`config.mk`:
```
export PLATFORM = ihp-sg13g2
export DESIGN_NAME = power_unit
export DESIGN_NICKNAME = d
export VERILOG_FILES = /design/src/rtl/power_pkg.sv /design/src/rtl/power_mul.sv /design/src/rtl/power_unit.sv
export SDC_FILE = /design/constraint.sdc
export NUM_CORES = 2
export LEC_CHECK = 0
export BUFFER_PORTS_ARGS = -buffer_cell sg13g2_buf_4
export CORE_ASPECT_RATIO = 1.5
export CORE_MARGIN = 17
export CORE_UTILIZATION = 30
export CTS_BUF_LIST = sg13g2_buf_16
export DETAILED_ROUTE_END_ITERATION = 8
export PLACE_DENSITY = 0.41
export REMOVE_ABC_BUFFERS = 1
export SLEW_MARGIN = 20
export SYNTH_ARGS = -nofsm -noshare
export SYNTH_HDL_FRONTEND = slang
export SYNTH_SLANG_ARGS = --single-unit
export TNS_END_PERCENT = 30
```
`constraint.sdc`:
```
create_clock -name i_clk -period 11.65 [get_ports i_clk]
set_input_delay 1.7475 -clock i_clk [delete_from_list [all_inputs] [get_ports i_clk]]
set_output_delay 1.7475 -clock i_clk [all_outputs]
set_load 0.02 [all_outputs]
```
`src/rtl/power_pkg.sv`:
```
// power_pkg: shared definitions for the power_unit compute core.
//   - power_state_t : 2-bit FSM state encoding (S_IDLE, S_MUL, S_SQR, S_DONE)
//   - XW_DEF/AW_DEF/PW_DEF : default base, exponent and result widths
package power_pkg;

  typedef enum logic [1:0] {
    S_IDLE = 2'd0,
    S_MUL  = 2'd1,
    S_SQR  = 2'd2,
    S_DONE = 2'd3
  } power_state_t;

  localparam int XW_DEF = 8;
  localparam int AW_DEF = 8;
  localparam int PW_DEF = 32;

endpackage

```
`src/rtl/power_mul.sv`:
```
// power_mul: combinational PW x PW multiplier.
// Ports:
//   a, b : PW-bit operands
//   lo   : low PW bits of a*b
//   ovf  : high when the upper PW bits of the full product are nonzero
module power_mul
  import power_pkg::*;
#(
  parameter int PW = PW_DEF
) (
  input  logic [PW-1:0] a,
  input  logic [PW-1:0] b,
  output logic [PW-1:0] lo,
  output logic          ovf
);

  logic [2*PW-1:0] prod;

  assign prod = {{PW{1'b0}}, a} * {{PW{1'b0}}, b};
  assign lo   = prod[PW-1:0];
  assign ovf  = |prod[2*PW-1:PW];

endmodule

```
`src/rtl/power_unit.sv`:
```
// power_unit: sequential P = X^A using LSB-first square-and-multiply.
// One exponent bit costs two cycles (MUL then SQR); a single shared
// power_mul instance serves both steps through an operand mux.
//
// Ports:
//   i_clk   : clock, rising edge
//   i_rst   : synchronous active-high reset
//   i_load  : latch i_X/i_A into the operand registers (IDLE only)
//   i_start : begin a computation (IDLE only)
//   i_X     : base, XW bits
//   i_A     : exponent, AW bits
//   o_busy  : high while in MUL or SQR
//   o_done  : one-cycle completion pulse (the DONE state)
//   o_ovf   : true result did not fit in PW bits; valid with o_done, held after
//   o_P     : result, held until the next completion
//   o_state : current FSM state, for debug/checkers
//
// Control semantics: i_load and i_start are level-sampled strobes, acted on
// only on a rising edge where the FSM is in IDLE; in any other state they are
// dropped (no queuing). When both are high together, the start uses i_X/i_A
// directly, otherwise it uses the previously latched operands.
//
// Build option: define POWER_SAT_EN to saturate o_P to all-ones when the
// result overflows; without it o_P is the true result mod 2^PW.
// PW must be >= XW.
module power_unit
  import power_pkg::*;
#(
  parameter int XW = XW_DEF,
  parameter int AW = AW_DEF,
  parameter int PW = PW_DEF
) (
  input  logic          i_clk,
  input  logic          i_rst,
  input  logic          i_load,
  input  logic          i_start,
  input  logic [XW-1:0] i_X,
  input  logic [AW-1:0] i_A,
  output logic          o_busy,
  output logic          o_done,
  output logic          o_ovf,
  output logic [PW-1:0] o_P,
  output power_state_t  o_state
);

  power_state_t  state;
  logic [XW-1:0] r_x;
  logic [AW-1:0] r_a;
  logic [PW-1:0] acc;
  logic [PW-1:0] base;
  logic [AW-1:0] e;
  logic          ovf;
  logic          base_ovf;

  logic [XW-1:0] x_sel;
  logic [AW-1:0] a_sel;
  logic [PW-1:0] mul_a;
  logic [PW-1:0] mul_lo;
  logic          mul_ovf;
  logic [PW-1:0] result;

  // Same-cycle load+start bypasses the operand registers.
  assign x_sel = i_load ? i_X : r_x;
  assign a_sel = i_load ? i_A : r_a;

  // MUL computes acc*base, SQR computes base*base.
  assign mul_a = (state == S_SQR) ? base : acc;

  power_mul #(.PW(PW)) u_mul (
    .a   (mul_a),
    .b   (base),
    .lo  (mul_lo),
    .ovf (mul_ovf)
  );

`ifdef POWER_SAT_EN
  assign result = ovf ? {PW{1'b1}} : acc;
`else
  assign result = acc;
`endif

  assign o_state = state;

  always_ff @(posedge i_clk) begin
    if (i_rst) begin
      state    <= S_IDLE;
      r_x      <= '0;
      r_a      <= '0;
      acc      <= '0;
      base     <= '0;
      e        <= '0;
      ovf      <= 1'b0;
      base_ovf <= 1'b0;
      o_P      <= '0;
      o_done   <= 1'b0;
      o_busy   <= 1'b0;
      o_ovf    <= 1'b0;
    end else begin
      case (state)
        S_IDLE: begin
          o_done <= 1'b0;
          if (i_load) begin
            r_x <= i_X;
            r_a <= i_A;
          end
          if (i_start) begin
            acc      <= PW'(1);
            base     <= PW'(x_sel);
            e        <= a_sel;
            ovf      <= 1'b0;
            base_ovf <= 1'b0;
            o_ovf    <= 1'b0;
            o_busy   <= 1'b1;
            state    <= S_MUL;
          end
        end
        S_MUL: begin
          if (e == '0) begin
            o_P    <= result;
            o_ovf  <= ovf;
            o_done <= 1'b1;
            o_busy <= 1'b0;
            state  <= S_DONE;
          end else begin
            // An already-overflowed base makes the true product overflow too.
            if (e[0]) begin
              acc <= mul_lo;
              ovf <= ovf | mul_ovf | base_ovf;
            end
            state <= S_SQR;
          end
        end
        S_SQR: begin
          e <= e >> 1;
          // Skip the last square: it is never used and could flag a false
          // overflow.
          if ((e >> 1) != '0) begin
            base     <= mul_lo;
            base_ovf <= base_ovf | mul_ovf;
          end
          state <= S_MUL;
        end
        S_DONE: begin
          o_done <= 1'b0;
          state  <= S_IDLE;
        end
        default: state <= S_IDLE;
      endcase
    end
  end

endmodule

```
## Yosys cells after proc, flatten, opt, wreduce, memory -nomap -nowiden

Index checks and enable logic that the tools add are counted.

| storage, ports and cells | value |
|---|---|
| memories kept | 0 |
| input port bits | 20 |
| RAM bits | 0 |
| word-level logic and storage cells | 66 |
| register bits | 127 |
| bits in latches | 0 |
| ROM bits | 0 |

| cells by class | value |
|---|---|
| bitwise gates (word level) | 3 |
| equal/unequal tests | 8 |
| mux-type cells | 28 |
| shift-type cells | 0 |
| order comparisons | 0 |
| reductions and logical operators | 14 |
| multipliers | 1 |
| divide/modulo/power cells | 0 |
| $add $sub $neg | 0 |

Operators by type and width:

| operator | count |
|---|---|
| $mux W32 | 6 |
| $pmux W32 S2 | 2 |
| $mul A32 B32 Y64 | 1 |
| $reduce_or A32 Y1 | 1 |
| $mux W8 | 3 |
| $pmux W8 S2 | 1 |
| $pmux W1 S2 | 5 |
| $mux W1 | 9 |
| $logic_not A8 Y1 | 1 |
| $ne A2 B2 Y1 const B | 4 |
| $pmux W2 S4 | 1 |
| $reduce_bool A8 Y1 | 1 |
| $reduce_and A2 Y1 | 3 |
| $reduce_and A3 Y1 | 2 |
| $reduce_bool A2 Y1 | 3 |
| $eq A2 B2 Y1 const B | 2 |
| $reduce_and A4 Y1 | 1 |
| $or A1 B1 Y1 | 3 |
| $eq A2 B1 Y1 const B | 1 |
| $logic_not A2 Y1 | 1 |
| $mux W2 | 1 |
| $ne A2 B1 Y1 const B | 1 |
| $reduce_or A2 Y1 | 1 |

## Longest topological paths before layout

| depth | value |
|---|---|
| depth in word-level cells | 9 |
| gate-level depth with buffers | 51 |

## Modules after synthesis

A second synthesis with hierarchy kept.

| unflattened totals | value |
|---|---|
| cell total of the unflattened synthesis | 9719 |
| area total of the unflattened synthesis | 105854.8 µm² |

By module, submodules not included:

| module | times used | cells each | area each (µm²) | sequential area each (µm²) |
|---|---|---|---|---|
| power_mul | 1 | 9034 | 94400.1 | 0.0 |
| power_unit | 1 | 685 | 11454.8 | 6221.6 |

## Worst setup path before layout

No wires, ideal clock.

| timing | value |
|---|---|
| path type | reg2reg |
| start | reg state[1], in the netlist o_state[1] |
| end | reg ovf |
| arrival | 5.263 ns |
| cell stages (with the launch flop) | 45 |
| path buffers | 11 |
| setup slack | 6.254 ns |
| cells stage by stage | dfrbpq_1 buf_16 nor2b_2 buf_8 buf_16 buf_16 buf_8 buf_8 mux2_1 a21o_1 a221oi_1 xor2_1 xnor2_1 xnor2_1 nand3_1 buf_1 a221oi_1 buf_2 [... 9 more ...] a221oi_1 a221oi_1 o21ai_1 a21o_1 a21oi_2 nor3_2 o21ai_1 buf_4 a21o_1 o21ai_1 a21oi_2 o21ai_1 a21oi_1 o21ai_1 mux2_1 or4_1 o21ai_1 a221oi_1 |

| on the way | value |
|---|---|
| cells in the longest elaborated chain, start to end | 9 |
| elaborated cells on any way between the ends | 16 |

RTL lines:

| element | line | source |
|---|---|---|
| start, declared | power_unit.sv:46 | `power_state_t state;` |
| start signal, assigned | power_unit.sv:86 | `state <= S_IDLE;` |
| start signal, assigned | power_unit.sv:114 | `state <= S_MUL;` |
| start signal, assigned | power_unit.sv:123 | `state <= S_DONE;` |
| $eq A2 B2 Y1 | power_unit.sv:67 | `assign mul_a = (state == S_SQR) ? base : acc;` |
| $mux W32 | power_unit.sv:67 |  |
| $mul A32 B32 Y64 | power_mul.sv:19 | `assign prod = {{PW{1'b0}}, a} * {{PW{1'b0}}, b};` |
| $reduce_or A32 Y1 | power_mul.sv:21 | `assign ovf = \|prod[2*PW-1:PW];` |
| $or A1 B1 Y1 (2 in series) | power_unit.sv:128 | `ovf <= ovf \| mul_ovf \| base_ovf;` |
| $mux W1 | power_unit.sv:126 | `if (e[0]) begin` |
| $mux W1 | power_unit.sv:118 | `if (e == '0) begin` |
| $pmux W1 S2 | power_unit.sv:99 | `case (state)` |
| end signal, assigned | power_unit.sv:128 |  |
| end, declared | power_unit.sv:52 | `logic ovf;` |

Parallel ways exist; a longest one is shown, timed or not. The select of a mux whose other input is x is not followed.
A chain may end at the register's enable or synchronous reset.

## Final worst setup path

| timing | value |
|---|---|
| start | reg state[0], in the netlist o_state[0] |
| end | reg ovf |

The elaborated chain is that of the path after synthesis.

==> flow_metrics.py <==
metrics = {
    "die": {
        "initial_utilization_pct": 30.2,
        "tap_cells": 0,
        "num_io_pins": 57,
        "dieArea_um2": 446000,
        "num_rows": 204,
        "chipHeight_um": 809,
        "die_w_um": 551,
        "core-area_um2": 398000,
    },
    "detailed_routing": {
        "dr.pass1.iters": 5,
        "metal4WireLength_um": 70900,
        "drcViolationCount": 0,
        "wl_metal3_um": 164000,
        "drt_wl_total_um": 449000,
        "vias": 79000,
        "routedLengthmetal2_um": 213000,
        "viasPerCell": 7.53,
        "dr.first_iter.drc_count": 8190,
        "wl_per_cell_um": 42.9,
        "final_antenna_net_count": 0,
    },
    "clocking": {
        "clk_pin_slew_ns": 0.02,
        "cts_setup_buffers": 0,
        "cts_buffer_depth": 3,
        "cts_buffers": 49,
        "clock_latency_ns": 0.32,
        "cts.sinks": 127,
        "cts_root_buffer": "buf_16",
        "cts_resized": 0,
        "h-tree-depth": 5,
        "ctsHoldBuffers": 0,
        "cts_tree": "built",
    },
    "power_and_ir_drop": {
        "pwr-share-seq_pct": 35.6,
        "power_switching_uw": 416,
        "power.internal_mw": 1.29,
        "p_leak_nw": 18000,
        "pwr-share-comb_pct": 15.3,
        "ir_drop_mv": 2.98,
        "p_sw_share_pct": 24.1,
        "p_per_area_nw_per_um2": 15.2,
        "clkPwrFrac_pct": 49.1,
    },
    "critical_path": {
        "cp.arrival_ns": 9.75,
        "ff2ff_setup_slack_ns": 2.07,
        "crit_start": "o_state[0]$_SDFFE_PP0P_",
        "end_kind": "flop",
        "crit_end": "ovf$_SDFFE_PP0P_",
        "crit_path_max_incr_delay_ns": 0.92,
        "required_ns": 11.83,
        "cpMostUsedCell": "xnor2_1",
        "crit_path_top_delay_cell": "o21ai_1",
        "r2r_start": "o_state[0]$_SDFFE_PP0P_",
        "worstPathMaxFanout": 8,
        "critPathLaunchType": "flop",
        "crit_type": "reg2reg",
        "r2r-end": "ovf$_SDFFE_PP0P_",
        "reg2reg_depth": 38,
    },
    "layout": {
        "fillCellCount": 28300,
        "most-common-layout-cells": "nand2_1 (1656), xnor2_1 (1171), o21ai_1 (911)",
        "mostFrequentLayoutCell": "nand2_1",
        "drive_gt1_share_pct": 1.49,
        "syn2layout_area_growth_pct": -5.51,
        "fin_nets": 10500,
        "antenna_cells": 0,
    },
    "worst_hold_path": {
        "timing.hold.worst.class": "reg2reg",
        "hp-start": "r_a[1]$_SDFFE_PP0P_",
    },
    "placed_design": {
        "portBuffers": 56,
        "place_congestion": 0.611,
        "place_hpwl_um": 387000,
        "pre_cts_slack_ns": 2.03,
    },
    "yosys": {
        "syn_area_um2": 120000,
        "yosysUniqueCellTypes": 39,
        "synth_area_per_cell_um2": 10.9,
        "synth-seq-cells": 127,
        "postSynthCellCount": 11000,
        "seq_area_frac_synth_pct": 5.18,
        "yosys_warnings": 1,
    },
    "sta": {
        "final.min_clock_period_ns": 9.58,
        "worst_pin_slew_ns": 1.41,
        "rsz0062_at_grt": "false",
        "setup_ws_ns": 2.07,
        "slew_violations": 0,
        "hold_viol_final": 0,
        "relSlewSlack_pct": 44.0,
        "max_freq_ghz": 0.104,
        "drv_fanout": 1,
        "whs_ns": 0.293,
        "setup_tns_ns": 0,
        "setup_violations": 0,
        "skew_ns": 0.0453,
        "finalCritPeriodShare_pct": 82.2,
    },
    "global_route": {
        "grt_max_degree": 17,
        "grt_pass1_vias": 69200,
        "grt-ovfl-total": 0,
        "antenna_found_initial": 13,
        "grt.total_usage_pct": 12.4,
        "grt_pass1_wl_um": 607000,
    },
    "run": {
        "drv_cap": 0,
    },
    "run_status": {
        "violations": "fanout limit",
        "status": "finished, violations left",
    },
}
==> kinds of logic after synthesis <==
logic type	after synthesis	synth area share, %
simple gates	4449	31.9
compound gates	2597	22.6
buf+inv	1858	15.1
xor+xnor	1593	19.2
mux	396	5.98
flops	127	5.18
other cells	1	0.00604
==> worst min path at each step <==
stage	end	slack, ns	cells past startpoint
final	r_a[1]$_SDFFE_PP0P_	0.29	2
after global routing	r_x[0]$_SDFFE_PP0P_	0.31	2
after CTS	r_x[0]$_SDFFE_PP0P_	0.30	2
after detailed placement	r_x[0]$_SDFFE_PP0P_	0.29	2
after global placement	r_a[6]$_SDFFE_PP0P_	0.29	2
after floorplan	r_a[0]$_SDFFE_PP0P_	0.27	2
==> power groups by stage <==
stage	combinational (mW)	clock (mW)	sequential, mW
after global routing	0.280	0.866	0.615
after CTS	0.258	0.837	0.614
after global placement	0.257	0	0.618
after floorplan	0.190	0	0.637
final	0.265	0.847	0.614
after detailed placement	0.258	0	0.618
==> metal layers <==
layer | part of all wire (%) | track usage [%]
Metal5 | 0.36 | 0.0279
Metal4 | 16 | 3.68
Metal3 | 36 | 16.2
Metal2 | 47 | 31.4
==> final cells by class <==
cell class              count  area, um2  area share, %
clock inverters             1       5.44        0.00479
clock buffers              49       2220           1.96
flip-flops and latches    127       6220           5.48
tie cells                 127        922          0.811
multi-input cells        9035      95800           84.3
inverters                 190       1040          0.912
repair buffers            957       7400           6.51
==> through the flow <==
stage / util (%) / instance area (um2) / power (mW) / instances
after global placement: 28.0 / 111000 / 0.875 / 10400
after global routing: 28.5 / 114000 / 1.76 / 10500
final: 28.5 / 114000 / 1.73 / 10500
after detailed placement: 28.0 / 111000 / 0.876 / 10400
after floorplan: - / 104000 / 0.828 / 9479
after CTS: 28.5 / 114000 / 1.71 / 10500
==> worst max-delay path: cells and delay by family (launching register included) <==
| family | cells | cell delay, ns |
|---|---|---|
| AOI/OAI and AO/OA | 11 | 2.79 |
| xor gates and xnor gates | 6 | 1.79 |
| and+or+nand+nor | 16 | 3.30 |
| DFF | 1 | 0.25 |
| buffers and inverters | 5 | 1.33 |
==> sequential cells by signal, summed over array words and instances, names as in the netlist <==
register  cells
acc          32
base         32
base_ovf      1
e             8
o_P          32
o_busy        1
o_done        1
o_ovf         1
o_state       2
ovf           1
r_a           8
r_x           8
==> Yosys cell counts, drive strengths merged <==
cell type,instances,area [um2]
or2,195,1770
and2,462,4190
o21ai,911,8260
inv,190,1040
a21o,305,3870
a221oi,317,4600
nand4,236,2570
a21oi,678,6220
or4,49,711
and4,53,769
nor4,75,860
dfrbpq,127,6220
nand3b,50,635
tiehi,1,7.26
buf,1668,17200
nor3,161,1490
xor2,422,6130
mux2,396,7190
nor2,727,5290
xnor2,1171,17000
nor2b,101,920
nand2,1658,12000
nand2b,146,1320
or3,150,1910
a22oi,386,4190
nand3,294,2670
and3,92,1170
(Power assumes the default switching activity.)
